$ cat src/rtl/vram_slot_arbiter.sv
// Time-slot arbiter for a single-port video RAM: one reserved display fetch per slot,
// all remaining cycles serve the host CPU through a req/ack handshake.
module vram_slot_arbiter #(
  parameter int SLOTS = 8,
  parameter int AW    = 15,
  parameter int DW    = 8
) (
  input  logic          clk,
  input  logic          nrst,
  input  logic          disp_en,
  input  logic [AW-1:0] disp_addr,
  output logic [DW-1:0] disp_data,
  output logic          disp_valid,
  output logic [7:0]    slot_cnt,
  input  logic          host_req,
  input  logic          host_we,
  input  logic [AW-1:0] host_addr,
  input  logic [DW-1:0] host_wdata,
  output logic          host_ack,
  output logic [DW-1:0] host_rdata,
  output logic [AW-1:0] ram_addr,
  output logic [DW-1:0] ram_wdata,
  output logic          ram_we,
  input  logic [DW-1:0] ram_rdata
);

  typedef enum logic [1:0] {
    H_IDLE  = 2'd0,
    H_ISSUE = 2'd1,
    H_CAPT  = 2'd2,
    H_ACK   = 2'd3
  } host_state_t;

  localparam logic [7:0] LAST_SLOT = 8'(SLOTS - 1);

  logic [7:0]    slot_cnt_r;
  logic          disp_next_s;
  logic          disp_cyc_r;
  logic          disp_capt_r;
  logic          disp_valid_r;
  logic [DW-1:0] disp_data_r;
  host_state_t   host_state_r;
  logic          op_we_r;
  logic          host_ack_r;
  logic [DW-1:0] host_rdata_r;
  logic [AW-1:0] ram_addr_r;
  logic [DW-1:0] ram_wdata_r;
  logic          ram_we_r;

  // Flags that the coming cycle is reserved for a display fetch
  always_comb begin
    if (disp_en && (slot_cnt_r == LAST_SLOT)) begin
      disp_next_s = 1'b1;
    end else begin
      disp_next_s = 1'b0;
    end
  end

  // Free-running slot phase counter
  always_ff @(posedge clk or negedge nrst) begin
    if (!nrst) begin
      slot_cnt_r <= 8'd0;
    end else if (slot_cnt_r == LAST_SLOT) begin
      slot_cnt_r <= 8'd0;
    end else begin
      slot_cnt_r <= slot_cnt_r + 8'd1;
    end
  end

  // Display pipeline: address cycle, capture cycle, then a one-cycle valid pulse
  always_ff @(posedge clk or negedge nrst) begin
    if (!nrst) begin
      disp_cyc_r   <= 1'b0;
      disp_capt_r  <= 1'b0;
      disp_valid_r <= 1'b0;
      disp_data_r  <= {DW{1'b0}};
    end else begin
      disp_cyc_r   <= disp_next_s;
      disp_capt_r  <= disp_cyc_r;
      disp_valid_r <= disp_capt_r;
      if (disp_capt_r) begin
        disp_data_r <= ram_rdata;
      end
    end
  end

  // Host FSM and RAM port ownership; a display cycle always takes the port
  always_ff @(posedge clk or negedge nrst) begin
    if (!nrst) begin
      host_state_r <= H_IDLE;
      op_we_r      <= 1'b0;
      host_ack_r   <= 1'b0;
      host_rdata_r <= {DW{1'b0}};
      ram_addr_r   <= {AW{1'b0}};
      ram_wdata_r  <= {DW{1'b0}};
      ram_we_r     <= 1'b0;
    end else begin
      ram_we_r   <= 1'b0;
      host_ack_r <= 1'b0;
      if (disp_next_s) begin
        ram_addr_r <= disp_addr;
      end
      case (host_state_r)
        H_IDLE: begin
          if (host_req && !disp_next_s) begin
            ram_addr_r   <= host_addr;
            ram_wdata_r  <= host_wdata;
            ram_we_r     <= host_we;
            op_we_r      <= host_we;
            host_state_r <= H_ISSUE;
          end
        end
        H_ISSUE: begin
          host_state_r <= H_CAPT;
        end
        H_CAPT: begin
          if (!op_we_r) begin
            host_rdata_r <= ram_rdata;
          end
          host_ack_r   <= 1'b1;
          host_state_r <= H_ACK;
        end
        H_ACK: begin
          host_state_r <= H_IDLE;
        end
        default: begin
          host_state_r <= H_IDLE;
        end
      endcase
    end
  end

  assign slot_cnt   = slot_cnt_r;
  assign disp_data  = disp_data_r;
  assign disp_valid = disp_valid_r;
  assign host_ack   = host_ack_r;
  assign host_rdata = host_rdata_r;
  assign ram_addr   = ram_addr_r;
  assign ram_wdata  = ram_wdata_r;
  assign ram_we     = ram_we_r;

endmodule

$ cat config.mk
export PLATFORM = ihp-sg13g2
export DESIGN_NAME = vram_slot_arbiter
export DESIGN_NICKNAME = d
export VERILOG_FILES = /design/src/rtl/vram_slot_arbiter.sv
export SDC_FILE = /design/constraint.sdc
export NUM_CORES = 1
export LEC_CHECK = 0
export ABC_CLOCK_PERIOD_IN_PS = 1270
export BUFFER_PORTS_ARGS = -buffer_cell sg13g2_buf_4
export CORE_UTILIZATION = 35
export DETAILED_ROUTE_END_ITERATION = 6
export MAX_ROUTING_LAYER = Metal4
export PLACE_DENSITY = 0.73
export SLEW_MARGIN = 20
export SYNTH_ARGS = -nofsm -noshare
export SYNTH_HDL_FRONTEND = slang
export SYNTH_SLANG_ARGS = --single-unit
$ cat constraint.sdc
create_clock -name clk -period 1.27 [get_ports clk]
set_input_delay 0.3175 -clock clk [delete_from_list [all_inputs] [get_ports clk]]
set_output_delay 0.3175 -clock clk [all_outputs]
set_load 0.03 [all_outputs]
# ---- After elaboration in Yosys (flattened, before gate mapping)
# Index checks and enable logic that the tools add are counted.
dict set report totals {
  in_bits 51
  reg_bits 55
}
dict set report classes {
  n_eq_ne 5
  muxes 10
  n_addsub 1
  n_bitwise 1
  reduce_logical 6
}
# cell n
set ops {}
lappend ops {{$mux 15} 3}
lappend ops {{$add 8x1->8 const B} 1}
lappend ops {{$eq 8x3->1 const B} 1}
lappend ops {{$mux 8} 1}
lappend ops {{$pmux 2 s4} 1}
lappend ops {{$eq 2x2->1 const B} 2}
lappend ops {{$mux 1} 4}
lappend ops {{$reduce_and 2->1} 2}
lappend ops {{$eq 2x1->1 const B} 1}
lappend ops {{$logic_and 1x1->1} 2}
lappend ops {{$logic_not 2->1} 1}
lappend ops {{$mux 2} 1}
lappend ops {{$ne 2x2->1 const B} 1}
lappend ops {{$logic_not 1->1} 1}
lappend ops {{$not 1->1} 1}

# ---- Longest topological paths before layout
# Gate-level depths: netlist (run 1).
dict set report depth {
  depth_word 7
  depth_mapped 6
  depth_no_buf 4
}

# ---- Worst setup path after synthesis (run 1)
# Ideal clock, no wire load.
dict set report synth_path {
  path_kind {flip-flop to flip-flop}
  startpoint {register slot_cnt_r[0] (netlist: slot_cnt[0])}
  endpoint {register ram_wdata_r[0] (netlist: ram_wdata[0])}
  arrival_ps 986
  path_buffers 2
  setup_ps 122
  slack_ps 161
  stages_incl_launch_ff 7
  path_cell_list {dfrbpq_1 > and3_2 > nand4_1 > buf_4 > nand2_2 > buf_8 > mux2_1}
}
dict set report synth_via {
  elab_chain_len 6
}
# element line_no
set synth_lines {}
lappend synth_lines {{from (decl)} 36} ;# logic [7:0] slot_cnt_r;
lappend synth_lines {{from (signal assigned)} 66} ;# slot_cnt_r <= slot_cnt_r + 8'd1;
lappend synth_lines {{$eq 8x3->1} 52} ;# if (disp_en && (slot_cnt_r == LAST_SLOT)) begin
lappend synth_lines {{$logic_and 1x1->1} 52}
lappend synth_lines {{$mux 1} 52}
lappend synth_lines {{$logic_not 1->1} 105} ;# if (host_req && !disp_next_s) begin
lappend synth_lines {{$logic_and 1x1->1} 105}
lappend synth_lines {{$reduce_and 2->1 (no line)} n/a}
lappend synth_lines {{to (signal assigned)} 95} ;# ram_wdata_r <= {DW{1'b0}};
lappend synth_lines {{to (signal assigned)} 107} ;# ram_wdata_r <= host_wdata;
lappend synth_lines {{to (decl)} 47} ;# logic [DW-1:0] ram_wdata_r;
# Every way passes these cells.
# A chain may end at the register's enable or synchronous reset.

# ---- Worst setup path after layout (run 1)
dict set report layout_path {
  startpoint {register slot_cnt_r[0] (netlist: slot_cnt[0])}
  endpoint {register ram_addr_r[0] (netlist: ram_addr[0])}
}
dict set report layout_via {
  elab_chain_len 7
}
# element line_no
set layout_lines {}
lappend layout_lines {{$eq 8x3->1 (*)} 52}
lappend layout_lines {{$logic_and 1x1->1 (*)} 52}
lappend layout_lines {{$mux 1 (*)} 52}
lappend layout_lines {{$logic_not 1->1} 105}
lappend layout_lines {{$logic_and 1x1->1} 105}
lappend layout_lines {{$mux 15} 105}
lappend layout_lines {{$mux 15 (*)} 103} ;# case (host_state_r)
lappend layout_lines {{to (signal assigned)} 94} ;# ram_addr_r <= {AW{1'b0}};
lappend layout_lines {{to (signal assigned)} 101} ;# ram_addr_r <= disp_addr;
lappend layout_lines {{to (signal assigned)} 106} ;# ram_addr_r <= host_addr;
lappend layout_lines {{to (decl)} 46} ;# logic [AW-1:0] ram_addr_r;
# Mark *: on every way between the ends. The rest lies on a longest branch, timed or not.

==> impl_metrics.tcl, run 1 <==
set metrics [dict create \
    outcome "complete, no violations" \
    slew_headroom 0.892 \
    grt_pass1_wl_mm 11.8 \
    holdBufCountCts 0 \
    finalCritPeriodShare 0.911 \
    post_drt_wl_per_cell_um 29.5 \
    die_w_um 143 \
    synth_most_common_cell "dfrbpq_1" \
    final-hold-violation-count 0 \
    grt_setup_unrepaired "false" \
    grt_overflow 0 \
    reg2reg_depth 6 \
    synth_ff_type "dfrbpq_1" \
    synthCells 144 \
    seq_area_frac_synth 0.656 \
    reg2reg_to "ram_addr[0]" \
    setup_tns_ps 0 \
    crit_family "buffers and inverters" \
    clock.fmax_ghz 0.864 \
    syn_to_final_growth_pct 40.6 \
    cts_buffer_depth 2 \
    grtUsagemetal3 0.0864 \
    finalNetCount 319 \
    hold_depth 0 \
    grt_use_total 0.0755 \
    top_usage_layer "Metal2" \
    yosys-top-cells-count "dfrbpq_1, mux2_1, inv_1, mux2_2, xnor2_1" \
    yosys_warnings 1 \
    grt_pass1_vias 1691 \
    whs_ps 197 \
    crit_top_cell "buf_2" \
    drtIter0Drc 35 \
    clockRootBuffer "buf_4" \
    drc 0 \
    path_buf_inv 3 \
    htreeDepth 3 \
    timing.final.crit_period_ps 1160 \
    tightest_slew_ps 272 \
    cpPeakStageDelay_ps 230 \
    drt-total-wl_mm 7.87 \
    die_h_um 143 \
    dr.pass1.iters 3 \
    core-area_um2 11400 \
    crit_arrival_ps 1280 \
    vdd_drop_max_v 0.00658 \
    metal4_usage 0 \
    final_util 0.506 \
    antenna_left 0 \
    endpoint_kind "flip-flop" \
    worstSetupStartpointType "flip-flop" \
    clock-sinks 55 \
    rows 28 \
    n_antenna_cell 0 \
    syn_area_per_cell_um2 28.5 \
    switching_share 0.238 \
    cts_resized 0 \
    clockPowerShare 0.104 \
    worstPathMaxFanout 8 \
    via_per_inst 5.24 \
    min_to "disp_capt_r" \
    path_clk_slew_ps 50 \
    power.total_mw 5.79 \
    cts_tree "done" \
    grt_max_degree 9 \
    rrSetupSlack_ps 110 \
    stdcell_count 267 \
    fin_skew_ps 4.16 \
    start_util 0.360 \
    drv_fanout 0 \
    synth_area_um2 4110 \
    clk_latency_ps 230 \
    placed_cells 256 \
    tap_cells 0 \
    yosysTopAreaCell "dfrbpq_1" \
    gp_routability_congestion 0.682 \
    drv_cap 0 \
    seqPwrFrac 0.566 \
    internal_power_mw 4.41 \
    ys_seq_elements 55 \
    io_pins 101 \
    cp_cell_sequence "and3_2 -> nand4_1 -> buf_2 -> buf_4 -> buf_2 -> mux2_1" \
    dieArea_um2 20600 \
    post-dp-hpwl_mm 6.49 \
    p_comb_frac 0.330 \
    power_leakage_nw 404 \
    grt_antenna_before_repair 0 \
    crit_slowest_cell "dfrbpq_1" \
    worstSetupStartpoint "slot_cnt[0]" \
    worst-setup-path-type "reg -> reg" \
    synthDominantCellAreaShare 0.656 \
    cts_buffers 9 \
    p_switching_mw 1.38 \
    vias 1398 \
    synth.area.top_cells "dfrbpq_1, mux2_1, mux2_2, buf_8, xnor2_1" \
    portBuffers 100 \
    synth.distinct_cells 22 \
    metal2_usage 0.137 \
    reg2reg_from "slot_cnt[0]" \
    cts_setup_buffers 0 \
    worstHoldStart "disp_cyc_r" \
    synth_nets 195 \
    p_per_area_nw_per_um2 1000 \
    min_path_type "reg -> reg" \
    crit_required_ps 1390 \
    drive_gt1_frac 0.491 \
    setup-violations-final 0 \
    drv_slew 0 \
]
registers in the layout (all words and copies together) (netlist names):
signal / count
ram_addr: 15
disp_data: 8
host_rdata: 8
ram_wdata: 8
slot_cnt: 8
host_state_r: 2
disp_capt_r: 1
disp_cyc_r: 1
disp_valid: 1
host_ack: 1
op_we_r: 1
ram_we: 1
stage by stage:
step                      instance area, um2  worst slack (ps)
after floorplan                         4110               161
after global placement                  5630              66.7
after global routing                    5780              18.6
after CTS                               5770              60.8
after detailed placement                5630              84.9
final                                   5780               113
cell type report:
type                            count  area [um2]
Multi-Input combinational cell     79        1300
Timing Repair Buffer              118        1630
Fill cell                         626        5650
Clock buffer                        9         131
Inverter                            5        27.2
Clock inverter                      1        5.44
Sequential cell                    55        2690
how the worst max path moves through the flow:
stage | to | cells after the start
6_report | ram_addr[0] | 6
4_1_cts | ram_addr[0] | 5
3_5_place_dp | ram_addr[0] | 5
2_1_floorplan | ram_wdata[0] | 6
5_1_grt | ram_addr[0] | 6
3_3_place_gp | ram_addr[0] | 5
layout by cell type, fill, tap and decap left out, drive strengths merged, types with 2 or more instances in the layout:
cell,n
inv,6
nand2,4
buf,127
nand2b,2
dfrbpq,55
xnor2,4
xor2,3
mux2,54
nor2,2
and3,3
o21ai,2
power groups by stage:
stage	clock [mW]	combinational (mW)	sequential, mW
2_1_floorplan	0	0.669	3.73
6_report	0.605	1.91	3.28
3_3_place_gp	0	1.91	3.32
5_1_grt	0.696	2.04	3.33
4_1_cts	0.634	1.94	3.29
3_5_place_dp	0	1.94	3.32
kinds of logic after synthesis:
group           count (synthesis)  share of synthesized area
flops                          55                      0.656
mux                            54                      0.241
simple gates                   15                     0.0424
buf+inv                        10                     0.0291
xor+xnor                        7                     0.0247
compound gates                  3                    0.00751
metal layers:
layer | wire, um | up-vias
Metal5 | 0 | -
Metal3 | 3530 | 2
Metal4 | 8 | 0
Metal1 | - | 794
Metal2 | 4330 | 602
worst register-to-register path, stage delays in order (launching register included):
cell and delay, ps:
dfrbpq_1 230, and3_2 180, nand4_1 130, buf_2 110
buf_4 100, buf_2 140, mux2_1 150
(Power assumes the default switching activity.)
==> run 2, diff against run 1 <==
Settings changed: ABC_AREA from default to 1, CORE_UTILIZATION 35 to 49, PLACE_DENSITY 0.73 to 0.94.
==> run 2 against run 1 <==
Against the previous run:
- area after synthesis up 1.1%
- hold slack better by 6.2 ps
- critical path depth grew 1
- first-iteration DRC count is 110% higher
- largest cell class unchanged
- largest power group unchanged
==> impl_metrics.tcl, run 2 <==
set metrics [dict create \
    synth_nets 259 \
    path_clk_slew_ps 50 \
    drv_slew 0 \
    dr.pass1.iters 4 \
    drtIter0Drc 74 \
    reg2reg_from "slot_cnt[0]" \
    syn_area_per_cell_um2 20.0 \
    clock-sinks 55 \
    worstSetupStartpoint "slot_cnt[0]" \
    crit_arrival_ps 1240 \
    timing.final.crit_period_ps 1140 \
    final_common_cell "buf_4" \
    n_antenna_cell 0 \
    worstPathMaxFanout 8 \
    endpoint_kind "flip-flop" \
    seq_area_frac_synth 0.648 \
    portBuffers 100 \
    clock.fmax_ghz 0.879 \
    finalCritPeriodShare 0.896 \
    grt_pass1_vias 1928 \
    synthCells 208 \
    final_area_um2 5840 \
    synth_area_um2 4160 \
    outcome "complete, no violations" \
    synth_most_common_cell "dfrbpq_1" \
    holdBufCountCts 0 \
    tightest_slew_ps 262 \
    crit_required_ps 1370 \
    worstSetupEndpoint "ram_addr[1]" \
    finalNetCount 382 \
    drv_fanout 0 \
    synthDominantCellAreaShare 0.648 \
    die_w_um 127 \
    slew_headroom 0.895 \
    core-area_um2 7970 \
    rrSetupSlack_ps 130 \
    power_leakage_nw 185 \
    yosys-top-cells-count "dfrbpq_1, nand2_1, nand3_1, inv_1, nand4_1" \
    gp_routability_congestion 0.664 \
    cts_resized 0 \
    htreeDepth 3 \
    synth.distinct_cells 20 \
    io_pins 101 \
    worst-setup-path-type "reg -> reg" \
    rows 23 \
    p_per_area_nw_per_um2 963 \
    grt_pass1_wl_mm 13.3 \
    ys_seq_elements 55 \
    cts_setup_buffers 0 \
    drt-total-wl_mm 8.91 \
    grt_setup_unrepaired "false" \
    grt_overflow 0 \
    antenna_left 0 \
    power.total_mw 5.62 \
    cts_buffers 9 \
    largest_reg_flops 15 \
    grt_antenna_before_repair 0 \
    yosys_warnings 1 \
    clk_latency_ps 230 \
    reg2reg_to "ram_addr[1]" \
    drc 0 \
    post-dp-hpwl_mm 7.56 \
    min_path_type "reg -> reg" \
    start_util 0.522 \
    cts_tree "done" \
    worstSetupStartpointType "flip-flop" \
    syn_to_final_growth_pct 40.4 \
    final_cell_mix "buf_4, dfrbpq_1, nand2_1, buf_1" \
    drive_gt1_frac 0.358 \
    via_per_inst 5.53 \
    grt_max_degree 9 \
    setup-violations-final 0 \
    vdd_drop_max_v 0.00741 \
    grt_use_total 0.108 \
    die_h_um 127 \
    final-hold-violation-count 0 \
    synth_ff_type "dfrbpq_1" \
    post_drt_wl_per_cell_um 27.0 \
    clockRootBuffer "buf_4" \
    fin_skew_ps 6.49 \
    vias 1825 \
    setup_tns_ps 0 \
    yosysTopAreaCell "dfrbpq_1" \
    drv_cap 0 \
    num-fill-cells 345 \
    post_dp_cell_area_um2 5700 \
    tap_cells 0 \
    reg2reg_depth 7 \
    dieArea_um2 16200 \
    cts_buffer_depth 2 \
    synth.area.top_cells "dfrbpq_1, nand2_1, mux2_1, nand4_1, nand3_1" \
]
run 2: cell count changes after synthesis, moves of 6 or more:
cell     before  now
nand2_1       3   45
mux2_1       49   14
nand3_1       1   17
nand4_1       1   15
inv_1         5   16
o21ai_1       2   11
nor2_1        0    6
run 2: critical path, stage by stage (launching register included):
cell      delay, ps
dfrbpq_1        240
nand3_1         180
nor2_2          120
nand2_2         100
inv_2           110
buf_4           140
nand2_1          70
nand3_1          60
run 2: through the flow:
step | setup WS (ps) | utilization | hold slack [ps] | std cells
after floorplan | 190 | - | 184 | 208
after global placement | 138 | 0.715 | 189 | 320
after detailed placement | 99.8 | 0.715 | 187 | 320
after CTS | 121 | 0.732 | 203 | 330
after global routing | 29.3 | 0.732 | 207 | 330
final | 133 | 0.732 | 203 | 330
run 2: metal layers:
metal   track usage  routed length (um)  share of wire  vias up
Metal2        0.202                4980           0.56      819
Metal5            -                   0              0        -
Metal3        0.114                3770           0.42       24
Metal1            -                   -              -      982
Metal4      0.00471                 160          0.018        0
run 2: cell families after synthesis:
kind of cell,synth area share
buf+inv,0.0546
mux,0.0611
flops,0.648
compound gates,0.0332
xor+xnor,0.0210
simple gates,0.182
run 2: worst min-delay path by stage:
stage / to / depth (start not counted) / slack [ps] / startpoint
floorplan: disp_capt_r / 0 / 180 / disp_cyc_r
global placement: disp_capt_r / 0 / 190 / disp_cyc_r
detailed placement: disp_capt_r / 0 / 190 / disp_cyc_r
CTS: disp_capt_r / 0 / 200 / disp_cyc_r
global route: disp_capt_r / 0 / 210 / disp_cyc_r
finish: disp_capt_r / 0 / 200 / disp_cyc_r
run 2: area by class of cell:
cell class | count | area (um2) | area share
clock inverter | 1 | 5.44 | 0.000933
multi-input combinational | 125 | 1240 | 0.212
clock buffer | 9 | 131 | 0.0224
timing repair buffer | 123 | 1680 | 0.287
inverter | 17 | 94.3 | 0.0162
sequential | 55 | 2690 | 0.462
run 2: where the power goes:
group | switching (mW) | internal [mW]
Clock | 0.332 | 0.263
Combinational | 0.916 | 0.839
Sequential | 0.199 | 3.07
Total | 1.45 | 4.17
==> run 3, diff against run 2 <==
Settings changed: ABC_CLOCK_PERIOD_IN_PS 1270 to 1300, CORE_UTILIZATION 49 to 50, CTS_BUF_LIST from default to sg13g2_buf_4, PLACE_DENSITY 0.94 to 0.95.
Clock period 1.27 ns to 1.3 ns, I/O delays scaled along.
==> run 3 against run 2 <==
Against the previous run:
- final area is 0.62% lower
- sequential power is 2% lower
- via count stayed put
- count of clock-buffer cells in the layout stayed put
- final cell count is 0.61% higher
- critical path type unchanged
- maximum frequency is 1.1% lower
- hold slack worse by 6.1 ps
- critical endpoint is now ram_wdata[6]
- register-to-register slack better by 20 ps
- clock skew is 0.83 ps lower
- sequential share of layout area is 0.29 points higher
==> impl_metrics.tcl, run 3 (synthesis gave the netlist of run 2 again) <==
set metrics [dict create \
    min_to "disp_capt_r" \
    clk_latency_ps 230 \
    crit_arrival_ps 1240 \
    hold_depth 0 \
    post-dp-hpwl_mm 7.51 \
    grt_antenna_before_repair 0 \
    final_cell_mix "buf_4, dfrbpq_1, nand2_1, buf_1" \
    cts_setup_buffers 0 \
    cts_buffers 9 \
    antenna_left 0 \
    worst-setup-path-type "reg -> reg" \
    grt_pass1_vias 1916 \
    cpPeakStageDelay_ps 230 \
    fin_skew_ps 5.66 \
    finalCritPeriodShare 0.885 \
    multi_input_area_um2 1240 \
    die_w_um 126 \
    clockPowerShare 0.108 \
    crit_slowest_cell "dfrbpq_1" \
    drc 0 \
    rows 23 \
    drv_fanout 0 \
    crit_top_cell "nand3_1" \
    holdBufCountCts 0 \
    grt_overflow 0 \
    crit_required_ps 1390 \
    worstSetupStartpoint "slot_cnt[0]" \
    io_pins 101 \
    vdd_drop_max_v 0.00586 \
    drv_cap 0 \
    setup-violations-final 0 \
    slew_headroom 0.905 \
    setup_tns_ps 0 \
    p_per_area_nw_per_um2 947 \
    timing.final.crit_period_ps 1150 \
    dr.pass1.iters 4 \
    outcome "complete, no violations" \
    largest_reg_flops 15 \
    post-place-ws_ps 140 \
    whs_ps 197 \
    grt_use_total 0.111 \
    rrSetupSlack_ps 150 \
    vias 1825 \
    core-area_um2 7890 \
    portBuffers 100 \
    endpoint_kind "flip-flop" \
    cts_buffer_depth 2 \
    die_h_um 126 \
    drtIter0Drc 95 \
    num-fill-cells 334 \
    clock-sinks 55 \
    internal_power_mw 4.05 \
    placed_cells 322 \
    regArea_um2 2690 \
    drive_gt1_frac 0.352 \
    final_area_um2 5800 \
    seqPwrFrac 0.583 \
    grt_setup_unrepaired "false" \
    clock.fmax_ghz 0.870 \
    reg2reg_from "slot_cnt[0]" \
    worstSetupStartpointType "flip-flop" \
    via_per_inst 5.50 \
    grt_max_degree 9 \
    finalNetCount 384 \
    gp_routability_congestion 0.711 \
    post_drt_wl_per_cell_um 26.8 \
    switching_share 0.262 \
    final-hold-violation-count 0 \
    min_path_type "reg -> reg" \
    syn_to_final_growth_pct 39.5 \
    reg2reg_to "ram_wdata[6]" \
    reg2reg_depth 7 \
    stdcell_count 332 \
    post_dp_cell_area_um2 5660 \
    worstPathMaxFanout 7 \
    cts_tree "done" \
    cp_cell_sequence "nand3_1 -> nor2_2 -> nand2_2 -> nand3_1 -> buf_2 -> nand2_1 -> o21ai_1" \
    tap_cells 0 \
    p_switching_mw 1.44 \
    final_common_cell "buf_4" \
    path_clk_slew_ps 50 \
    p_comb_frac 0.309 \
    drt-total-wl_mm 8.91 \
    worst_slack_ps 150 \
    cts_resized 0 \
    clockRootBuffer "buf_4" \
    drv_slew 0 \
    worstHoldStart "disp_cyc_r" \
    grt_pass1_wl_mm 13.8 \
    dieArea_um2 15900 \
    htreeDepth 3 \
    start_util 0.527 \
    power_leakage_nw 182 \
    tightest_slew_ps 239 \
    n_antenna_cell 0 \
]
[run 3: worst max-delay path by stage]
stage	end	cells past startpoint
finish	ram_wdata[6]	7
global route	ram_wdata[4]	7
CTS	ram_wdata[4]	7
detailed placement	ram_wdata[6]	7
global placement	ram_wdata[1]	8
floorplan	slot_cnt[7]	6
[run 3: stage by stage]
step                 util  power (mW)
floorplan               -        4.10
global placement    0.718        4.89
detailed placement  0.718        4.95
CTS                 0.735        5.54
global route        0.735        5.73
finish              0.735        5.49
[run 3: layout make-up]
cell class / count / share of cell area
flip-flops and latches: 55 / 0.464
repair buffers: 125 / 0.283
multi-input cells: 125 / 0.213
clock buffers: 9 / 0.0225
inverters: 17 / 0.0163
clock inverters: 1 / 0.000938
[run 3: power by group through the flow]
stage / Combinational (mW) / Sequential, mW / Clock [mW]
final: 1.70 / 3.20 / 0.592
after global routing: 1.82 / 3.24 / 0.672
after CTS: 1.73 / 3.21 / 0.608
after detailed placement: 1.72 / 3.24 / 0
after global placement: 1.68 / 3.21 / 0
after floorplan: 0.485 / 3.61 / 0
[run 3: critical path, delay by kind of cell, from the launching register on]
kind,cells,cell delay [ps]
buffers and inverters,1,140
AND/OR/NAND/NOR,5,590
AO/OA/AOI/OAI,1,50
flip-flops,1,230
[run 3: routing by layer]
metal / GRT usage / wire, um
Metal5: - / 0
Metal2: 0.205 / 4930
Metal3: 0.124 / 3840
Metal4: 0 / 150
